==> config.mk <==
export PLATFORM = asap7
export DESIGN_NAME = run_ctrl
export DESIGN_NICKNAME = d
export VERILOG_FILES = /design/src/rtl/run_ctrl_pkg.sv /design/src/rtl/run_ctrl_sat_cnt.sv /design/src/rtl/run_ctrl.sv
export SDC_FILE = /design/constraint.sdc
export NUM_CORES = 1
export LEC_CHECK = 0
export CELL_PAD_IN_SITES_DETAIL_PLACEMENT = 2
export CELL_PAD_IN_SITES_GLOBAL_PLACEMENT = 2
export CORE_MARGIN = 1
export CORE_UTILIZATION = 39
export CORNER = BC
export CTS_BUF_LIST = BUFx8_ASAP7_75t_R
export CTS_CLUSTER_DIAMETER = 40
export DETAILED_ROUTE_END_ITERATION = 8
export DONT_BUFFER_PORTS = 1
export GPL_TIMING_DRIVEN = 0
export PLACE_DENSITY_LB_ADDON = 0.1
export SLEW_MARGIN = 0
export SYNTH_ARGS = -nofsm -noshare
export SYNTH_HDL_FRONTEND = slang
export SYNTH_SLANG_ARGS = --single-unit
==> constraint.sdc <==
# times in ps, capacitances in fF
create_clock -name clk -period 283 [get_ports clk]
set_input_delay 0 -clock clk [delete_from_list [all_inputs] [get_ports clk]]
set_output_delay 0 -clock clk [all_outputs]
set_load 5 [all_outputs]
==> src/rtl/run_ctrl_pkg.sv <==
// Shared types and default parameters for the run sequencer.
package run_ctrl_pkg;

    typedef enum logic [1:0] {
        RST_HOLD = 2'd0,
        RUN      = 2'd1,
        DRAIN    = 2'd2,
        FINISH   = 2'd3
    } state_e;

    typedef enum logic [2:0] {
        ST_NONE    = 3'd0,
        ST_PASS    = 3'd1,
        ST_FAIL    = 3'd2,
        ST_TIMEOUT = 3'd3,
        ST_WDOG    = 3'd4
    } status_e;

    localparam int unsigned DEF_RST_CYCLES     = 16;
    localparam int unsigned DEF_TIMEOUT_CYCLES = 100000;
    localparam int unsigned DEF_DRAIN_CYCLES   = 4;
    localparam int unsigned DEF_CNT_W          = 32;
    localparam int unsigned DEF_WDOG_CYCLES    = 1024;

endpackage

==> src/rtl/run_ctrl_sat_cnt.sv <==
// Saturating up-counter with synchronous clear and a terminal-count compare.
module sat_cnt #(
    parameter int unsigned W = 8
) (
    input  logic         clk,
    input  logic         rst,
    input  logic         clr,
    input  logic         en,
    input  logic [W-1:0] tc,
    output logic [W-1:0] cnt,
    output logic         hit
);

    always_ff @(posedge clk or negedge rst) begin
        if (!rst)                   cnt <= '0;
        else if (clr)               cnt <= '0;
        else if (en && cnt != '1)   cnt <= cnt + 1'b1;
    end

    assign hit = (cnt == tc);

endmodule

==> src/rtl/run_ctrl.sv <==
// Run sequencer: reset hold, run with done/timeout, drain, finish.
// Optional liveness watchdog enabled by defining RUN_CTRL_WDOG_EN.
module run_ctrl
    import run_ctrl_pkg::*;
#(
    parameter int unsigned RST_CYCLES     = DEF_RST_CYCLES,
    parameter int unsigned TIMEOUT_CYCLES = DEF_TIMEOUT_CYCLES,
    parameter int unsigned DRAIN_CYCLES   = DEF_DRAIN_CYCLES,
    parameter int unsigned CNT_W          = DEF_CNT_W,
    parameter int unsigned WDOG_CYCLES    = DEF_WDOG_CYCLES
) (
    input  logic             clk,
    input  logic             rst,
    input  logic             restart,
    input  logic             dut_done,
    input  logic             dut_pass,
    input  logic             dut_heartbeat,
    output logic             dut_rst,
    output logic             running,
    output logic             finished,
    output status_e          status,
    output logic [CNT_W-1:0] cycles
);

    localparam int unsigned HOLD_W  = $clog2(RST_CYCLES + 1);
    localparam int unsigned DRAIN_W = $clog2(DRAIN_CYCLES + 2);
    localparam int unsigned DRAIN_TC = (DRAIN_CYCLES == 0) ? 0 : DRAIN_CYCLES - 1;

    state_e             state;
    logic [HOLD_W-1:0]  hold_cnt;
    logic [DRAIN_W-1:0] drain_cnt;
    logic               hold_hit, run_hit, drain_hit, wdog_hit, end_run;

    assign end_run = dut_done || run_hit || wdog_hit;

    sat_cnt #(.W(HOLD_W)) u_hold (
        .clk, .rst,
        .clr (state != RST_HOLD),
        .en  (state == RST_HOLD),
        .tc  (HOLD_W'(RST_CYCLES - 1)),
        .cnt (hold_cnt),
        .hit (hold_hit)
    );

    // The run counter holds on the exit edge so cycles reports the count seen at done/timeout.
    sat_cnt #(.W(CNT_W)) u_run (
        .clk, .rst,
        .clr (state == FINISH && restart),
        .en  (state == RUN && !end_run),
        .tc  (CNT_W'(TIMEOUT_CYCLES - 1)),
        .cnt (cycles),
        .hit (run_hit)
    );

    sat_cnt #(.W(DRAIN_W)) u_drain (
        .clk, .rst,
        .clr (state != DRAIN),
        .en  (state == DRAIN),
        .tc  (DRAIN_W'(DRAIN_TC)),
        .cnt (drain_cnt),
        .hit (drain_hit)
    );

`ifdef RUN_CTRL_WDOG_EN
    localparam int unsigned WDOG_W = $clog2(WDOG_CYCLES + 1);
    logic [WDOG_W-1:0] wdog_cnt;
    logic              wdog_tc;

    sat_cnt #(.W(WDOG_W)) u_wdog (
        .clk, .rst,
        .clr (state != RUN || dut_heartbeat),
        .en  (state == RUN),
        .tc  (WDOG_W'(WDOG_CYCLES - 1)),
        .cnt (wdog_cnt),
        .hit (wdog_tc)
    );
    // A heartbeat landing on the terminal count still counts as alive.
    assign wdog_hit = wdog_tc && !dut_heartbeat;

    logic unused;
    assign unused = ^{hold_cnt, drain_cnt, wdog_cnt};
`else
    assign wdog_hit = 1'b0;

    logic unused;
    assign unused = ^{hold_cnt, drain_cnt, dut_heartbeat};
`endif

    always_ff @(posedge clk or negedge rst) begin
        if (!rst) begin
            state    <= RST_HOLD;
            dut_rst  <= 1'b1;
            running  <= 1'b0;
            finished <= 1'b0;
            status   <= ST_NONE;
        end else begin
            case (state)
                RST_HOLD: if (hold_hit) begin
                    state   <= RUN;
                    dut_rst <= 1'b0;
                    running <= 1'b1;
                end
                RUN: if (end_run) begin
                    running <= 1'b0;
                    if (dut_done)     status <= dut_pass ? ST_PASS : ST_FAIL;
                    else if (run_hit) status <= ST_TIMEOUT;
                    else              status <= ST_WDOG;
                    if (DRAIN_CYCLES == 0) begin
                        state    <= FINISH;
                        finished <= 1'b1;
                    end else begin
                        state <= DRAIN;
                    end
                end
                DRAIN: if (drain_hit) begin
                    state    <= FINISH;
                    finished <= 1'b1;
                end
                FINISH: if (restart) begin
                    state    <= RST_HOLD;
                    dut_rst  <= 1'b1;
                    finished <= 1'b0;
                    status   <= ST_NONE;
                end
                default: state <= RST_HOLD;
            endcase
        end
    end

endmodule

==> asap7_excerpts/config.mk <==
# Some lines of asap7/config.mk
# The design's config.mk overrides what is set with ?=.
export DONT_USE_CELLS          = *x1p*_ASAP7* *xp*_ASAP7*
export DONT_USE_CELLS          += SDF* ICG*
export IO_PLACER_H             ?= M4
export IO_PLACER_V             ?= M5
export PLACE_DENSITY ?= 0.60
export MIN_ROUTING_LAYER       ?= M2
export MIN_CLK_ROUTING_LAYER   ?= M4
export MAX_ROUTING_LAYER       ?= M7
==> asap7_excerpts/tech.lef <==
# Some lines of asap7/lef/asap7_tech_1x_201209.lef
LAYER M2
  TYPE ROUTING ;
  DIRECTION HORIZONTAL ;
  WIDTH 0.018 ;
  PITCH 0.045 0.036 ;
END M2
LAYER M3
  TYPE ROUTING ;
  DIRECTION VERTICAL ;
  PITCH 0.036 ;
  WIDTH 0.018 ;
END M3
LAYER M4
  TYPE ROUTING ;
  DIRECTION HORIZONTAL ;
  PITCH 0.048 ;
  WIDTH 0.024 ;
END M4
LAYER M5
  TYPE ROUTING ;
  DIRECTION VERTICAL ;
  PITCH 0.048 ;
  WIDTH 0.024 ;
END M5
LAYER M6
  TYPE ROUTING ;
  DIRECTION HORIZONTAL ;
  PITCH 0.064 ;
  WIDTH 0.032 ;
END M6
LAYER M7
  TYPE ROUTING ;
  DIRECTION VERTICAL ;
  PITCH 0.064 ;
  WIDTH 0.032 ;
  TYPE ROUTING ;
  DIRECTION VERTICAL ;
END M7
# Some lines of asap7/lef/asap7sc7p5t_28_R_1x_220121a.lef
SITE asap7sc7p5t
  CLASS CORE ;
  SIZE 0.054 BY 0.270 ;
END asap7sc7p5t
==> asap7_excerpts/setRC.tcl <==
# Some lines of asap7/setRC.tcl
# kohm/um and fF/um, for estimates until the routed wires are extracted.
set_layer_rc -layer M2 -resistance 4.62311E-02 -capacitance 1.84542E-01
set_layer_rc -layer M3 -resistance 3.63251E-02 -capacitance 1.53955E-01
set_layer_rc -layer M4 -resistance 2.03083E-02 -capacitance 1.89434E-01
set_layer_rc -layer M5 -resistance 1.93005E-02 -capacitance 1.71593E-01
set_layer_rc -layer M6 -resistance 1.18619E-02 -capacitance 1.76146E-01
set_layer_rc -layer M7 -resistance 1.25311E-02 -capacitance 1.47030E-01
set_wire_rc -signal -resistance 3.23151E-02 -capacitance 1.73323E-01
set_wire_rc -clock -resistance 5.13971E-02 -capacitance 1.44549E-01
==> asap7_excerpts/cells.lib <==
/* Excerpt of the cell library that the flow read, with its values unchanged. It holds, for a
   selection of cell families, the type with the most instances after synthesis of run 1. Some cells
   of the worst setup path after layout of run 1 are included. Delay tables are given for some arcs
   of that path, cut to the rows and columns near its slews and loads. Where several tables fit an
   arc's edges, the slowest sets its delay; tables that set no delay on this path are left out. All
   files have the units and conditions of the first. Other cells, attributes and tables are omitted.
   */
/* asap7/lib/NLDM/asap7sc7p5t_AO_RVT_FF_nldm_211120.lib.gz */
library (asap7sc7p5t_AO_RVT_FF_nldm_211120) {
  delay_model : table_lookup;
  capacitive_load_unit (1,ff);
  leakage_power_unit : "1pW";
  time_unit : "1ps";
  voltage_unit : "1V";
  nom_temperature : 0;
  nom_voltage : 0.77;
  operating_conditions (PVT_0P77V_0C) {
    process : 1;
    temperature : 0;
    voltage : 0.77;
  }
  lu_table_template (delay_template_7x7_x1) {
    variable_1 : input_net_transition;
    variable_2 : total_output_net_capacitance;
  }
  cell (AO21x2_ASAP7_75t_R) {
    area : 0.10206;
    pin (Y) {
      direction : output;
      function : "(A1 * A2) + (B)";
      timing () {
        related_pin : "A2";
        timing_sense : positive_unate;
        timing_type : combinational;
        cell_rise (delay_template_7x7_x1) {
          index_1 ("10, 20, 40");
          index_2 ("1.44, 2.88, 5.76");
          values ( \
            "16.5757, 19.0694, 23.4483", \
            "19.1779, 21.6981, 26.057", \
            "22.9414, 25.502, 29.9545" \
          );
        }
      }
    }
    pin (A1) {
      direction : input;
      capacitance : 0.619635;
    }
    pin (A2) {
      direction : input;
      capacitance : 0.635558;
    }
    pin (B) {
      direction : input;
      capacitance : 0.635811;
    }
  }
}
/* asap7/lib/NLDM/asap7sc7p5t_INVBUF_RVT_FF_nldm_220122.lib.gz */
library (asap7sc7p5t_INVBUF_RVT_FF_nldm_211120) {
  lu_table_template (delay_template_7x7_x1) {
    variable_1 : input_net_transition;
    variable_2 : total_output_net_capacitance;
  }
  cell (BUFx12f_ASAP7_75t_R) {
    area : 0.26244;
    pin (Y) {
      direction : output;
      function : "A";
      timing () {
        related_pin : "A";
        timing_sense : positive_unate;
        timing_type : combinational;
        cell_fall (delay_template_7x7_x1) {
          index_1 ("5, 10");
          index_2 ("11.52, 23.04");
          values ( \
            "13.9989, 16.9135", \
            "15.603, 18.5397" \
          );
        }
      }
    }
    pin (A) {
      direction : input;
      capacitance : 2.60175;
    }
  }
  cell (BUFx6f_ASAP7_75t_R) {
    area : 0.1458;
    pin (Y) {
      direction : output;
      function : "A";
      timing () {
        related_pin : "A";
        timing_sense : positive_unate;
        timing_type : combinational;
        cell_fall (delay_template_7x7_x1) {
          index_1 ("10, 20");
          index_2 ("2.88, 5.76");
          values ( \
            "13.3651, 14.9841", \
            "16.4406, 18.0847" \
          );
        }
      }
    }
    pin (A) {
      direction : input;
      capacitance : 1.33316;
    }
  }
  cell (INVx1_ASAP7_75t_R) {
    area : 0.04374;
    leakage_power () {
      value : 32.6162;
    }
    pin (Y) {
      direction : output;
      function : "!A";
    }
    pin (A) {
      direction : input;
      capacitance : 0.683716;
    }
  }
}
/* asap7/lib/NLDM/asap7sc7p5t_OA_RVT_FF_nldm_211120.lib.gz */
library (asap7sc7p5t_OA_RVT_FF_nldm_211120) {
  lu_table_template (delay_template_7x7_x1) {
    variable_1 : input_net_transition;
    variable_2 : total_output_net_capacitance;
  }
  cell (OAI21x1_ASAP7_75t_R) {
    area : 0.11664;
    leakage_power () {
      value : 91.5746;
    }
    pin (Y) {
      direction : output;
      function : "(!A1 * !A2) + (!B)";
      timing () {
        related_pin : "B";
        timing_sense : negative_unate;
        timing_type : combinational;
        when : "(!A1 * A2)";
        cell_rise (delay_template_7x7_x1) {
          index_1 ("20, 40");
          index_2 ("0.72, 1.44");
          values ( \
            "7.50921, 9.28714", \
            "9.86958, 12.2873" \
          );
        }
      }
    }
    pin (A1) {
      direction : input;
      capacitance : 1.23921;
    }
    pin (A2) {
      direction : input;
      capacitance : 1.07892;
    }
    pin (B) {
      direction : input;
      capacitance : 1.37889;
    }
  }
}
/* asap7/lib/NLDM/asap7sc7p5t_SIMPLE_RVT_FF_nldm_211120.lib.gz */
library (asap7sc7p5t_SIMPLE_RVT_FF_nldm_250407) {
  lu_table_template (delay_template_7x7) {
    variable_1 : input_net_transition;
    variable_2 : total_output_net_capacitance;
  }
  cell (OR4x2_ASAP7_75t_R) {
    area : 0.11664;
    pin (Y) {
      direction : output;
      function : "(A) + (B) + (C) + (D)";
      timing () {
        related_pin : "A";
        timing_sense : positive_unate;
        timing_type : combinational;
        cell_fall (delay_template_7x7) {
          index_1 ("5, 10");
          index_2 ("2.88, 5.76");
          values ( \
            "31.1941, 36.4404", \
            "32.2239, 37.4677" \
          );
        }
      }
    }
    pin (A) {
      direction : input;
      capacitance : 0.656953;
    }
    pin (B) {
      direction : input;
      capacitance : 0.61397;
    }
    pin (C) {
      direction : input;
      capacitance : 0.611683;
    }
    pin (D) {
      direction : input;
      capacitance : 0.629715;
    }
  }
}
/* asap7/lib/NLDM/asap7sc7p5t_SEQ_RVT_FF_nldm_220123.lib */
library (asap7sc7p5t_SEQ_RVT_FF_nldm_220123) {
  lu_table_template (delay_template_7x7) {
    variable_1 : input_net_transition;
    variable_2 : total_output_net_capacitance;
  }
  cell (DFFASRHQNx1_ASAP7_75t_R) {
    area : 0.37908;
    leakage_power () {
      value : 190.671;
    }
    pin (QN) {
      direction : output;
      function : "IQN";
      timing () {
        related_pin : "CLK";
        timing_sense : non_unate;
        timing_type : rising_edge;
        cell_fall (delay_template_7x7) {
          index_1 ("10, 20");
          index_2 ("0.72, 1.44, 2.88, 5.76");
          values ( \
            "38.0546, 41.9779, 48.2945, 57.9249", \
            "40.8568, 44.7739, 51.0991, 60.73" \
          );
        }
      }
    }
    pin (CLK) {
      direction : input;
      capacitance : 0.503152;
    }
    pin (D) {
      direction : input;
      capacitance : 0.623429;
    }
    pin (RESETN) {
      direction : input;
      capacitance : 0.802909;
    }
    pin (SETN) {
      direction : input;
      capacitance : 1.16446;
    }
    ff (IQN,IQNN) {
      clear : "!SETN";
      clocked_on : "CLK";
      next_state : "!D";
      preset : "!RESETN";
    }
  }
}
* Word-level counts from Yosys, hierarchy flattened
Index checks and enable logic that the tools add are counted.
** Word-level totals
- Flip-flop bits (word level) :: 48
- Input port bits :: 6
- Output and inout bits :: 38
- Logic and storage cells :: 72
** Operators by class
- $add $sub $neg :: 3
- Equality and inequality tests :: 14
- Mux-type cells :: 26
- Reduce and logical (&&, ||, !) cells :: 21
** Operator list (count)
- 32-bit two-way mux :: 2
- 32-bit by 1-bit adder with 32-bit output (second input constant) :: 1
- 32-bit by 17-bit equality test with 1-bit output (second input constant) :: 1
- 32-bit != test (second input constant) :: 1
- 3-bit two-way mux :: 6
- 2-bit nonzero test :: 8
- 3-bit AND reduction :: 4
- 2-bit two-way mux :: 5
- 5-bit two-way mux :: 2
- 2-bit != test (second input constant) :: 5
- 2-bit one-hot mux with 4 select lines :: 1
- 1-bit two-way mux :: 6
- 1-bit one-hot mux with 2 select lines :: 3
- 3-bit one-hot mux with 2 select lines :: 1
- 5-bit by 1-bit adder with 5-bit output (second input constant) :: 1
- 5-bit by 4-bit equality test with 1-bit output (second input constant) :: 1
- 1-bit logical AND :: 5
- 5-bit != test (second input constant) :: 1
- 2-bit equality test (second input constant) :: 2
- 4-bit AND reduction :: 1
- 3-bit by 1-bit adder with 3-bit output (second input constant) :: 1
- 3-bit by 2-bit equality test with 1-bit output (second input constant) :: 1
- 3-bit != test (second input constant) :: 1
- 2-bit by 1-bit equality test with 1-bit output (second input constant) :: 1
- 3 further kinds :: 3

* Longest topological paths before layout
Gate-level depths: netlist of run 1.
- Word-level depth :: 7
- Mapped depth :: 10
- Gate-level depth less buffers :: 6

* Hierarchy
A second synthesis of run 1 with hierarchy kept.
** Second synthesis, totals
- Cell total of the unflattened synthesis :: 374
- Area, all modules :: 51.569 sq um
** Modules (own cells, without submodules)
- sat_cnt (u_run) :: instances 1, cells each 265, area an instance 36.873 sq um, sequential area each 12.131 sq um
- run_ctrl :: instances 1, cells each 55, area an instance 6.998 sq um, sequential area each 3.033 sq um
- sat_cnt (u_hold) :: instances 1, cells each 34, area an instance 4.913 sq um, sequential area each 1.895 sq um
- sat_cnt (u_drain) :: instances 1, cells each 20, area an instance 2.785 sq um, sequential area each 1.137 sq um

* Worst setup path after synthesis of run 1
OpenSTA, ideal clock, no wires.
- Path type :: register to register
- From :: register u_run.cnt[0]
- To :: register u_run.cnt[6]
- Library setup time :: 14.7 ps
- Arrival :: 261.6 ps
- Data required time :: 268.3 ps
- Setup slack :: 6.7 ps
- Cell stages (with the launch flop) :: 11
- Buffers on the path :: 4
- Period minus slack after synthesis :: 276.3 ps
- Path through :: DFFASRHQNx1 OR5x1 BUFx3 OR4x1 BUFx6f OR4x2 AO32x1 BUFx6f BUFx12f OAI21x1 AO21x2
** Between the ends
- Longest elaborated chain between the ends :: 6
- Elaborated cells between the ends (all ways) :: 10
- Those cells by class :: add/sub: 1; eq/ne: 2; mux: 2; reduce/logical: 5
** Ends and longest elaborated chain
- start, declared :: line run_ctrl_sat_cnt.sv:10 : output logic [W-1:0] cnt,
- start signal, assigned :: line run_ctrl_sat_cnt.sv:17 : else if (en && cnt != '1) cnt <= cnt + 1'b1;
- branches (longest 6 deep; another with 32-bit by 1-bit adder with 32-bit output)
Several ways; the timed one is not identified. The select of a mux whose other input is x is not followed.
A chain may end at the register's enable or synchronous reset.

* Worst setup path in the final report of run 1
- From :: register u_run.cnt[3]
- To :: register u_run.cnt[10]
Same word-level chain as after synthesis.

* The excerpt's cells in the synthesized netlist of run 1
** Instances and area
- INVx1 :: count 51, total area 2.231 sq um
- DFFASRHQNx1 :: count 48, total area 18.196 sq um
- OAI21x1 :: count 23, total area 2.683 sq um
- AO21x2 :: count 10, total area 1.021 sq um
- BUFx6f :: count 3, total area 0.437 sq um
- BUFx12f :: count 1, total area 0.262 sq um
- OR4x2 :: count 1, total area 0.117 sq um
- types not in the excerpt (26) :: count 176, total area 17.059 sq um
- all cells :: count 313, total area 42.005 sq um

* Cell delays on the worst setup path of the routed design of run 1
Extracted parasitics: loads include the wires, and delays are computed at the effective capacitance, not at the whole load.
** Launch
- Path type :: register to register
- Launch clock arrival :: 38.6 ps
** Arc by arc
- DFFASRHQNx1 :: arc CLK -> QN, edges rise -> fall, input wire delay 0.0 ps, slew at the input 15.6 ps, fanout 2, load capacitance 1.68 fF, arc delay 44.6 ps, output arrival 83.2 ps
- OR5x1 :: arc D -> Y, edges fall -> fall, input wire delay 0.1 ps, slew at the input 20.6 ps, fanout 1, load capacitance 0.84 fF, arc delay 34.2 ps, output arrival 117.5 ps
- BUFx3 :: arc A -> Y, edges fall -> fall, input wire delay 0.1 ps, slew at the input 11.8 ps, fanout 2, load capacitance 2.10 fF, arc delay 15.0 ps, output arrival 132.6 ps
- OR4x1 :: arc B -> Y, edges fall -> fall, input wire delay 0.2 ps, slew at the input 7.1 ps, fanout 1, load capacitance 1.37 fF, arc delay 26.7 ps, output arrival 159.6 ps
- BUFx6f :: arc A -> Y, edges fall -> fall, input wire delay 0.1 ps, slew at the input 13.4 ps, fanout 6, load capacitance 4.79 fF, arc delay 15.2 ps, output arrival 174.8 ps
- OR4x2 :: arc A -> Y, edges fall -> fall, input wire delay 0.9 ps, slew at the input 8.6 ps, fanout 3, load capacitance 4.64 fF, arc delay 34.6 ps, output arrival 210.3 ps
- AO32x1 :: arc A3 -> Y, edges fall -> fall, input wire delay 1.2 ps, slew at the input 22.4 ps, fanout 1, load capacitance 1.52 fF, arc delay 28.5 ps, output arrival 240.0 ps
- BUFx6f :: arc A -> Y, edges fall -> fall, input wire delay 0.2 ps, slew at the input 12.8 ps, fanout 3, load capacitance 4.95 fF, arc delay 15.0 ps, output arrival 255.2 ps
- BUFx12f :: arc A -> Y, edges fall -> fall, input wire delay 1.1 ps, slew at the input 8.9 ps, fanout 10, load capacitance 16.52 fF, arc delay 13.8 ps, output arrival 270.1 ps
- OAI21x1 :: arc B -> Y, edges fall -> rise, input wire delay 7.8 ps, slew at the input 27.2 ps, fanout 1, load capacitance 0.84 fF, arc delay 8.7 ps, output arrival 286.6 ps
- AO21x2 :: arc A2 -> Y, edges rise -> rise, input wire delay 0.1 ps, slew at the input 14.3 ps, fanout 1, load capacitance 0.66 fF, arc delay 16.3 ps, output arrival 303.0 ps
** At the end point
- Arrival :: 303.0 ps
- Data required time :: 307.2 ps
- Setup slack :: 4.2 ps

==> summary.txt, run 1 <==
Outcome
  – Status: complete, no violations

Flow run
  – Maxcap violations: 0

Clock tree
  – Clock buffer depth: 2
  – Root Driver: BUFx8
  – Clk sink count: 48
  – Clk slew on worst S/H paths: around 16 ps
  – Skew-Pair Late Insertion Delay: 39 ps
  – Htree depth: 2
  – CTS tree: built
  – Clock buffer count from CTS: 5

Logic synthesis
  – Synth unique cells: 33
  – Synthesized area per cell: 0.1342 sq um
  – Fraction of registers with async set/reset: 1.000
  – Mapped cell area: 42.01 sq um
  – Syn Inst Count: 313
  – #FFs+latches synth: 48
  – Primary FF master, synth: DFFASRHQNx1
  – Seq/Total Area, Yosys: 0.4332
  – Synth warnings: 1

Routing
  – Final wirelength: between 1000 and 1500 um
  – Detail Route Antenna Nets: 0
  – Vias per std cell: 6.943
  – Drt drc: 0
  – M2 WL: 422 um
  – DR pass1 iterations: 2
  – WL M3: 555 um
  – Routed vias: 3291
  – M4 routed WL: roughly 70 um
  – Wire length per cell: 2.285 um
  – Starting DRC count in detailed routing: 48

STA
  – Worst Skew: 3.373 ps
  – Slew Limit Fails: 0
  – Period utilization: 0.9852
  – Setup TNS Final: 0 ps
  – Endpoints failing hold: 0
  – Slew Limit Headroom: 0.4649
  – F_max: between 3000 and 4000 MHz
  – RSZ-0062 raised after global routing: false
  – Slew @ Worst Pin: 171.2 ps
  – Fin Hold WS: ~2.6 ps
  – Min cycle time layout: ~280 ps
  – Worst setup margin: ~4.2 ps
  – Final setup violation count: 0

Setup path
  – CP arrival: 303 ps
  – Crit path launch type: flop
  – CP endpoint kind: flop
  – Required time of the critical path: between 300 and 400 ps
  – Top fanout value on the critical path: 10
  – Kind of critical path: flop to flop
  – Path depth of the worst reg2reg path: 10

Global routing
  – Vias in the first global route: between 3000 and 4000
  – Overflow after GRT: 0
  – First-pass GRT wire length: 1680 um
  – GRT Util Overall: 0.08820
  – Largest net degree at the start of global routing: 49

Placement
  – PortBufs: 0
  – Setup slack at placement: -16.59 ps
  – DP HPWL: 776.2 um
  – Gpl congestion: roughly 0.54

Power
  – Leakage: 25.89 nW
  – Maximum VDD drop: around 0.0056 V
  – Pwr dens: between 15000 and 20000 nW/um^2

Cells and area
  – Layout Nets: 403
  – Antenna Cells: 0
  – Share of cells above drive strength 1: 0.2312
  – Area delta synth->final: 18.92%

Die
  – Die height: about 12 um
  – Site Rows: 38
  – Die width: 12.38 um
  – Die area: 153.2 sq um
  – Initial core utilization: 0.3969
  – Top-Level Pins: 44
  – Core region area: 105.8 sq um

Min path
  – Hold Path Stages: 4
  – HP Class: input port to flop
[report_power, final]
part	internal [mW]	total (mW)	switching (mW)
logic	0.145	0.373	0.228
registers	0.208	0.232	0.0246
clock network	0.0977	0.184	0.0858
total	0.450	0.789	0.339
[sequential cells by signal (all words and copies together), names as in the netlist]
| name | flops |
|---|---|
| status | 3 |
| state | 2 |
| u_drain.cnt | 3 |
| finished | 1 |
| running | 1 |
| dut_rst | 1 |
| u_hold.cnt | 5 |
| u_run.cnt | 32 |
[metrics by stage]
| stage | std cells | util | area [sq um] | power [mW] |
|---|---|---|---|---|
| global route | 474 | 0.4720 | 49.95 | 0.8188 |
| global placement | 436 | 0.4373 | 46.28 | 0.5685 |
| finish | 474 | 0.4720 | 49.95 | 0.7892 |
| floorplan | 360 | - | 44.06 | 0.5314 |
| detailed placement | 436 | 0.4373 | 46.28 | 0.5748 |
| CTS | 464 | 0.4631 | 49.00 | 0.7911 |
[area by class of cell]
cell class	count	area, sq um
Buffer	15	1.706
Clock buffer	6	1.050
Clock inverter	2	0.08748
Fill cell	742	55.87
Inverter	51	2.231
Multi-Input combinational cell	198	19.90
Sequential cell	48	18.20
Tap cell	76	2.216
Tie cell	48	2.100
Timing Repair Buffer	30	2.464
[layer usage]
layer  vias up  part of all wire  GRT usage
M1        1198                 -          -
M2        1913              0.39     0.1916
M3         147              0.51     0.1887
M4          33             0.065    0.02447
M5           0             0.032    0.02395
M6           0                 0          0
M7           -                 0          0
[cells by family after synthesis]
group,Yosys count,share of synthesized area
compound gates,75,0.1951
xor+xnor,1,0.003818
buf+inv,66,0.09198
flops,48,0.4332
other cells,1,0.001041
simple gates,122,0.2749
[final timing paths]
path,slack (ps),from,to
setup / recovery,4,u_run.cnt[3],u_run.cnt[10]
hold reg to reg,39,status[1],status[1]
setup reg to reg,4,u_run.cnt[3],u_run.cnt[10]
hold / removal,3,restart,u_run.cnt[12]
max in group asynchronous,211,rst,dut_rst
min in group asynchronous,4,rst,u_hold.cnt[4]
[layout by cell type, fill, tap and decap left out, types with 5 or more instances in the layout]
master       instances
INVx1               53
DFFASRHQNx1         48
TIEHIx1             48
OAI21x1             23
BUFx3               22
AND3x1              22
OR4x1               21
NOR2x1              20
OR3x1               18
AO21x1              18
BUFx2               16
NAND2x1             11
AND2x2              10
AO21x2              10
AND4x1               7
OA211x2              6
OA21x2               6
BUFx8                6
AOI21x1              5
[Yosys cell counts, drive strengths merged, types with 2 or more instances]
cell	n	area (sq um)
NOR2	20	1.750
OR2	4	0.3499
OA21	6	0.6124
OR3	19	1.677
OR5	4	0.4666
OR4	22	2.260
NAND3	2	0.4520
AND2	10	0.8748
AOI21	5	0.5832
NAND2	11	0.9623
BUF	15	1.633
OA211	6	0.6998
AO32	4	0.4666
INV	51	2.231
AND3	22	1.925
OAI21	23	2.683
AND4	7	0.7144
AO21	28	2.595
DFFASRHQN	48	18.20
[timing repair]
action                                  4_1_cts  5_1_grt
resized for setup                             0        2
hold buffers                                 11        0
pin swaps                                     2        3
setup buffers                                 9       10
endpoints found under the setup margin       24       23
hold endpoints to repair                     61        0
[critical path, cell delays in order (launching register included)]
cell         delay [ps]
DFFASRHQNx1          45
OR5x1                34
BUFx3                15
OR4x1                27
BUFx6f               15
OR4x2                35
AO32x1               29
BUFx6f               15
BUFx12f              14
OAI21x1               9
AO21x2               16
(Power assumes the default switching activity.)
==> run 2, diff against run 1 <==
- GPL_TIMING_DRIVEN: 0 -> unset
- SETUP_SLACK_MARGIN: unset -> 20.0
==> run 2 against run 1 <==
  * Non-clock buffer count down 3
  * Largest power group unchanged
  * Routed wire length down 8.9%
  * Cell count is 0.63% lower
  * First-iteration DRC count rose by 54%
  * Highest routed layer unchanged
==> summary.txt, run 2 (synthesis gave the netlist of run 1 again) <==
Outcome
  – Status: complete, no violations (unchanged)

Cells and area
  – Layout Nets: 400 (was 403)
  – Post-layout util: 0.4673 (was 0.4720)
  – Most frequent cells in the layout: INVx1, DFFASRHQNx1, TIEHIx1 (unchanged)
  – Area delta synth->final: 17.74% (was 18.92%)
  – FF/Latch Area: 18.20 sq um (unchanged)
  – Max reg flops: 32 (unchanged)
  – Multi-input gate area in the final layout: 19.93 sq um (was 19.90 sq um)
  – Most common cell after layout, fill and taps aside: INVx1 (unchanged)
  – Share of cells above drive strength 1: 0.2354 (was 0.2312)
  – Largest regs: u_run.cnt x32, u_hold.cnt x5 (unchanged)
  – Biggest register: u_run.cnt (unchanged)
  – Antenna Cells: 0 (unchanged)
  – Filler cells: 731 (was 742)
  – Final std cell area, no fill: 49.46 sq um (was 49.95 sq um)

Global routing
  – Largest net degree at the start of global routing: 49 (unchanged)
  – First-pass GRT wire length: 1581 um (was 1680 um)
  – GRT Util Overall: 0.08120 (was 0.08820)
  – Overflow after GRT: 0 (unchanged)
  – Vias in the first global route: 3162 (unchanged)

Clock tree
  – Skew-Pair Late Insertion Delay: 38 ps (was 39 ps)
  – Clock buffer count from CTS: 5 (unchanged)
  – Htree depth: 2 (unchanged)
  – Clk sink count: 48 (unchanged)
  – Clock buffer depth: 2 (unchanged)
  – CTS tree: built (unchanged)
  – Root Driver: BUFx8 (unchanged)
  – Clk slew on worst S/H paths: 15 ps (was 16 ps)

STA
  – Final setup violation count: 0 (unchanged)
  – Slew Limit Fails: 0 (unchanged)
  – Endpoints failing hold: 0 (unchanged)
  – Min cycle time layout: 255.6 ps (was 278.8 ps)
  – Period utilization: 0.9031 (was 0.9852)
  – Setup TNS Final: 0 ps (unchanged)
  – Slew @ Worst Pin: 153.9 ps (was 171.2 ps)
  – Worst Skew: 2.886 ps (was 3.373 ps)
  – F_max: 3913 MHz (was 3587 MHz)
  – Fin Hold WS: 2.095 ps (was 2.599 ps)
  – Slew Limit Headroom: 0.5189 (was 0.4649)
  – RSZ-0062 raised after global routing: false (unchanged)

Routing
  – Vias per std cell: 6.762 (was 6.943)
  – Starting DRC count in detailed routing: 74 (was 48)
  – Final wirelength: 987 um (was 1083 um)
  – Wire length per cell: 2.096 um (was 2.285 um)
  – Routed vias: 3185 (was 3291)
  – M4 routed WL: 65 um (was 70 um)
  – Highest Signal Layer: M5 (unchanged)
  – WL M3: 511 um (was 555 um)
  – Drt drc: 0 (unchanged)
  – M2 WL: 386 um (was 422 um)
  – Detail Route Antenna Nets: 0 (unchanged)
  – DR pass1 iterations: 3 (was 2)

Setup path
  – RR Startpoint: u_run.cnt[3] (unchanged)
  – Required time of the critical path: 307 ps (about the same)
  – Kind of critical path: flop to flop (unchanged)
  – Reg2reg setup slack: 27 ps (was 4 ps)
  – Critical path origin: u_run.cnt[3] (unchanged)
  – CP endpoint kind: flop (unchanged)
  – Crit path launch type: flop (unchanged)
  – Path depth of the worst reg2reg path: 7 (was 10)
  – CP arrival: 279 ps (was 303 ps)
  – Top fanout value on the critical path: 16 (was 10)
  – R2r endpoint: u_run.cnt[30] (was u_run.cnt[10])

Die
  – Die width: 12.38 um (unchanged)
  – Top-Level Pins: 44 (unchanged)
  – Initial core utilization: 0.3969 (unchanged)
  – Die area: 153.2 sq um (unchanged)
  – Core region area: 105.8 sq um (unchanged)
  – Die height: 12.38 um (unchanged)
  – Site Rows: 38 (unchanged)

Min path
  – Hold Path Stages: 4 (unchanged)
  – HP Class: input port to flop (unchanged)
  – Hold Path End: u_run.cnt[12] (unchanged)
  – Beginning of the worst hold path: restart (unchanged)

Power
  – Leakage: 25.47 nW (was 25.89 nW)
  – Pwr dens: 15200 nW/um^2 (was 15800 nW/um^2)
  – Maximum VDD drop: 0.005365 V (was 0.005612 V)

Flow run
  – Maxcap violations: 0 (unchanged)

Placement
  – Placed cell area: 47.09 sq um (was 46.28 sq um)
  – DP HPWL: 738.6 um (was 776.2 um)
  – Gpl congestion: 0.5229 (was 0.5358)
  – PortBufs: 0 (unchanged)
-- run 2: how the worst max path moves through the flow --
stage               slack (ps)       endpoint
floorplan                    7   u_run.cnt[6]
global placement            15   u_run.cnt[9]
detailed placement          15  u_run.cnt[26]
CTS                         21  u_run.cnt[22]
global route                21  u_run.cnt[30]
finish                      27  u_run.cnt[30]
-- run 2: cell type report --
cell class | instances | share of cell area
tie cells | 48 | 0.04245
flip-flops and latches | 48 | 0.3679
repair buffers | 42 | 0.07459
clock buffers | 5 | 0.01769
inverters | 51 | 0.04511
clock inverters | 3 | 0.004422
multi-input cells | 198 | 0.4030
well taps | 76 | 0.04481
-- run 2: worst max-delay path, stage by stage (launching register included) --
cell         delay (ps)
DFFASRHQNx1          52
OR5x1                40
OR4x1                30
OR4x2                37
AO32x1               28
BUFx6f               21
OA21x2               19
OAI22x1               8
-- run 2: per-layer routing --
layer	track usage	vias to the layer above
M2	0.1759	1827
M4	0.02158	26
M6	0	0
M3	0.1778	140
M7	0	-
M5	0.01824	0
M1	-	1192
-- run 2: power by group --
part	switching [mW]	total (mW)	leakage, nW	internal (mW)
clock	0.0925	0.178	0.908	0.0856
combinational	0.213	0.340	19.6	0.127
sequential	0.0264	0.234	4.93	0.208
total	0.332	0.752	25.5	0.420
-- run 2: metrics by stage --
step / std cells / total power [mW] / setup WS (ps)
2_1_floorplan: 360 / 0.5326 / 6.718
3_3_place_gp: 447 / 0.5554 / 14.61
3_5_place_dp: 447 / 0.5581 / 15.40
4_1_cts: 466 / 0.7506 / 20.53
5_1_grt: 471 / 0.7799 / 21.23
6_report: 471 / 0.7518 / 27.44
-- run 2: repair_timing --
action | in CTS | in global routing
setup buffers | 0 | 5
gates resized for setup | 1 | 1
setup endpoints to repair | 21 | 21
hold buffers | 11 | 0
endpoints found under the hold margin | 65 | 0
pin swaps | 0 | 2
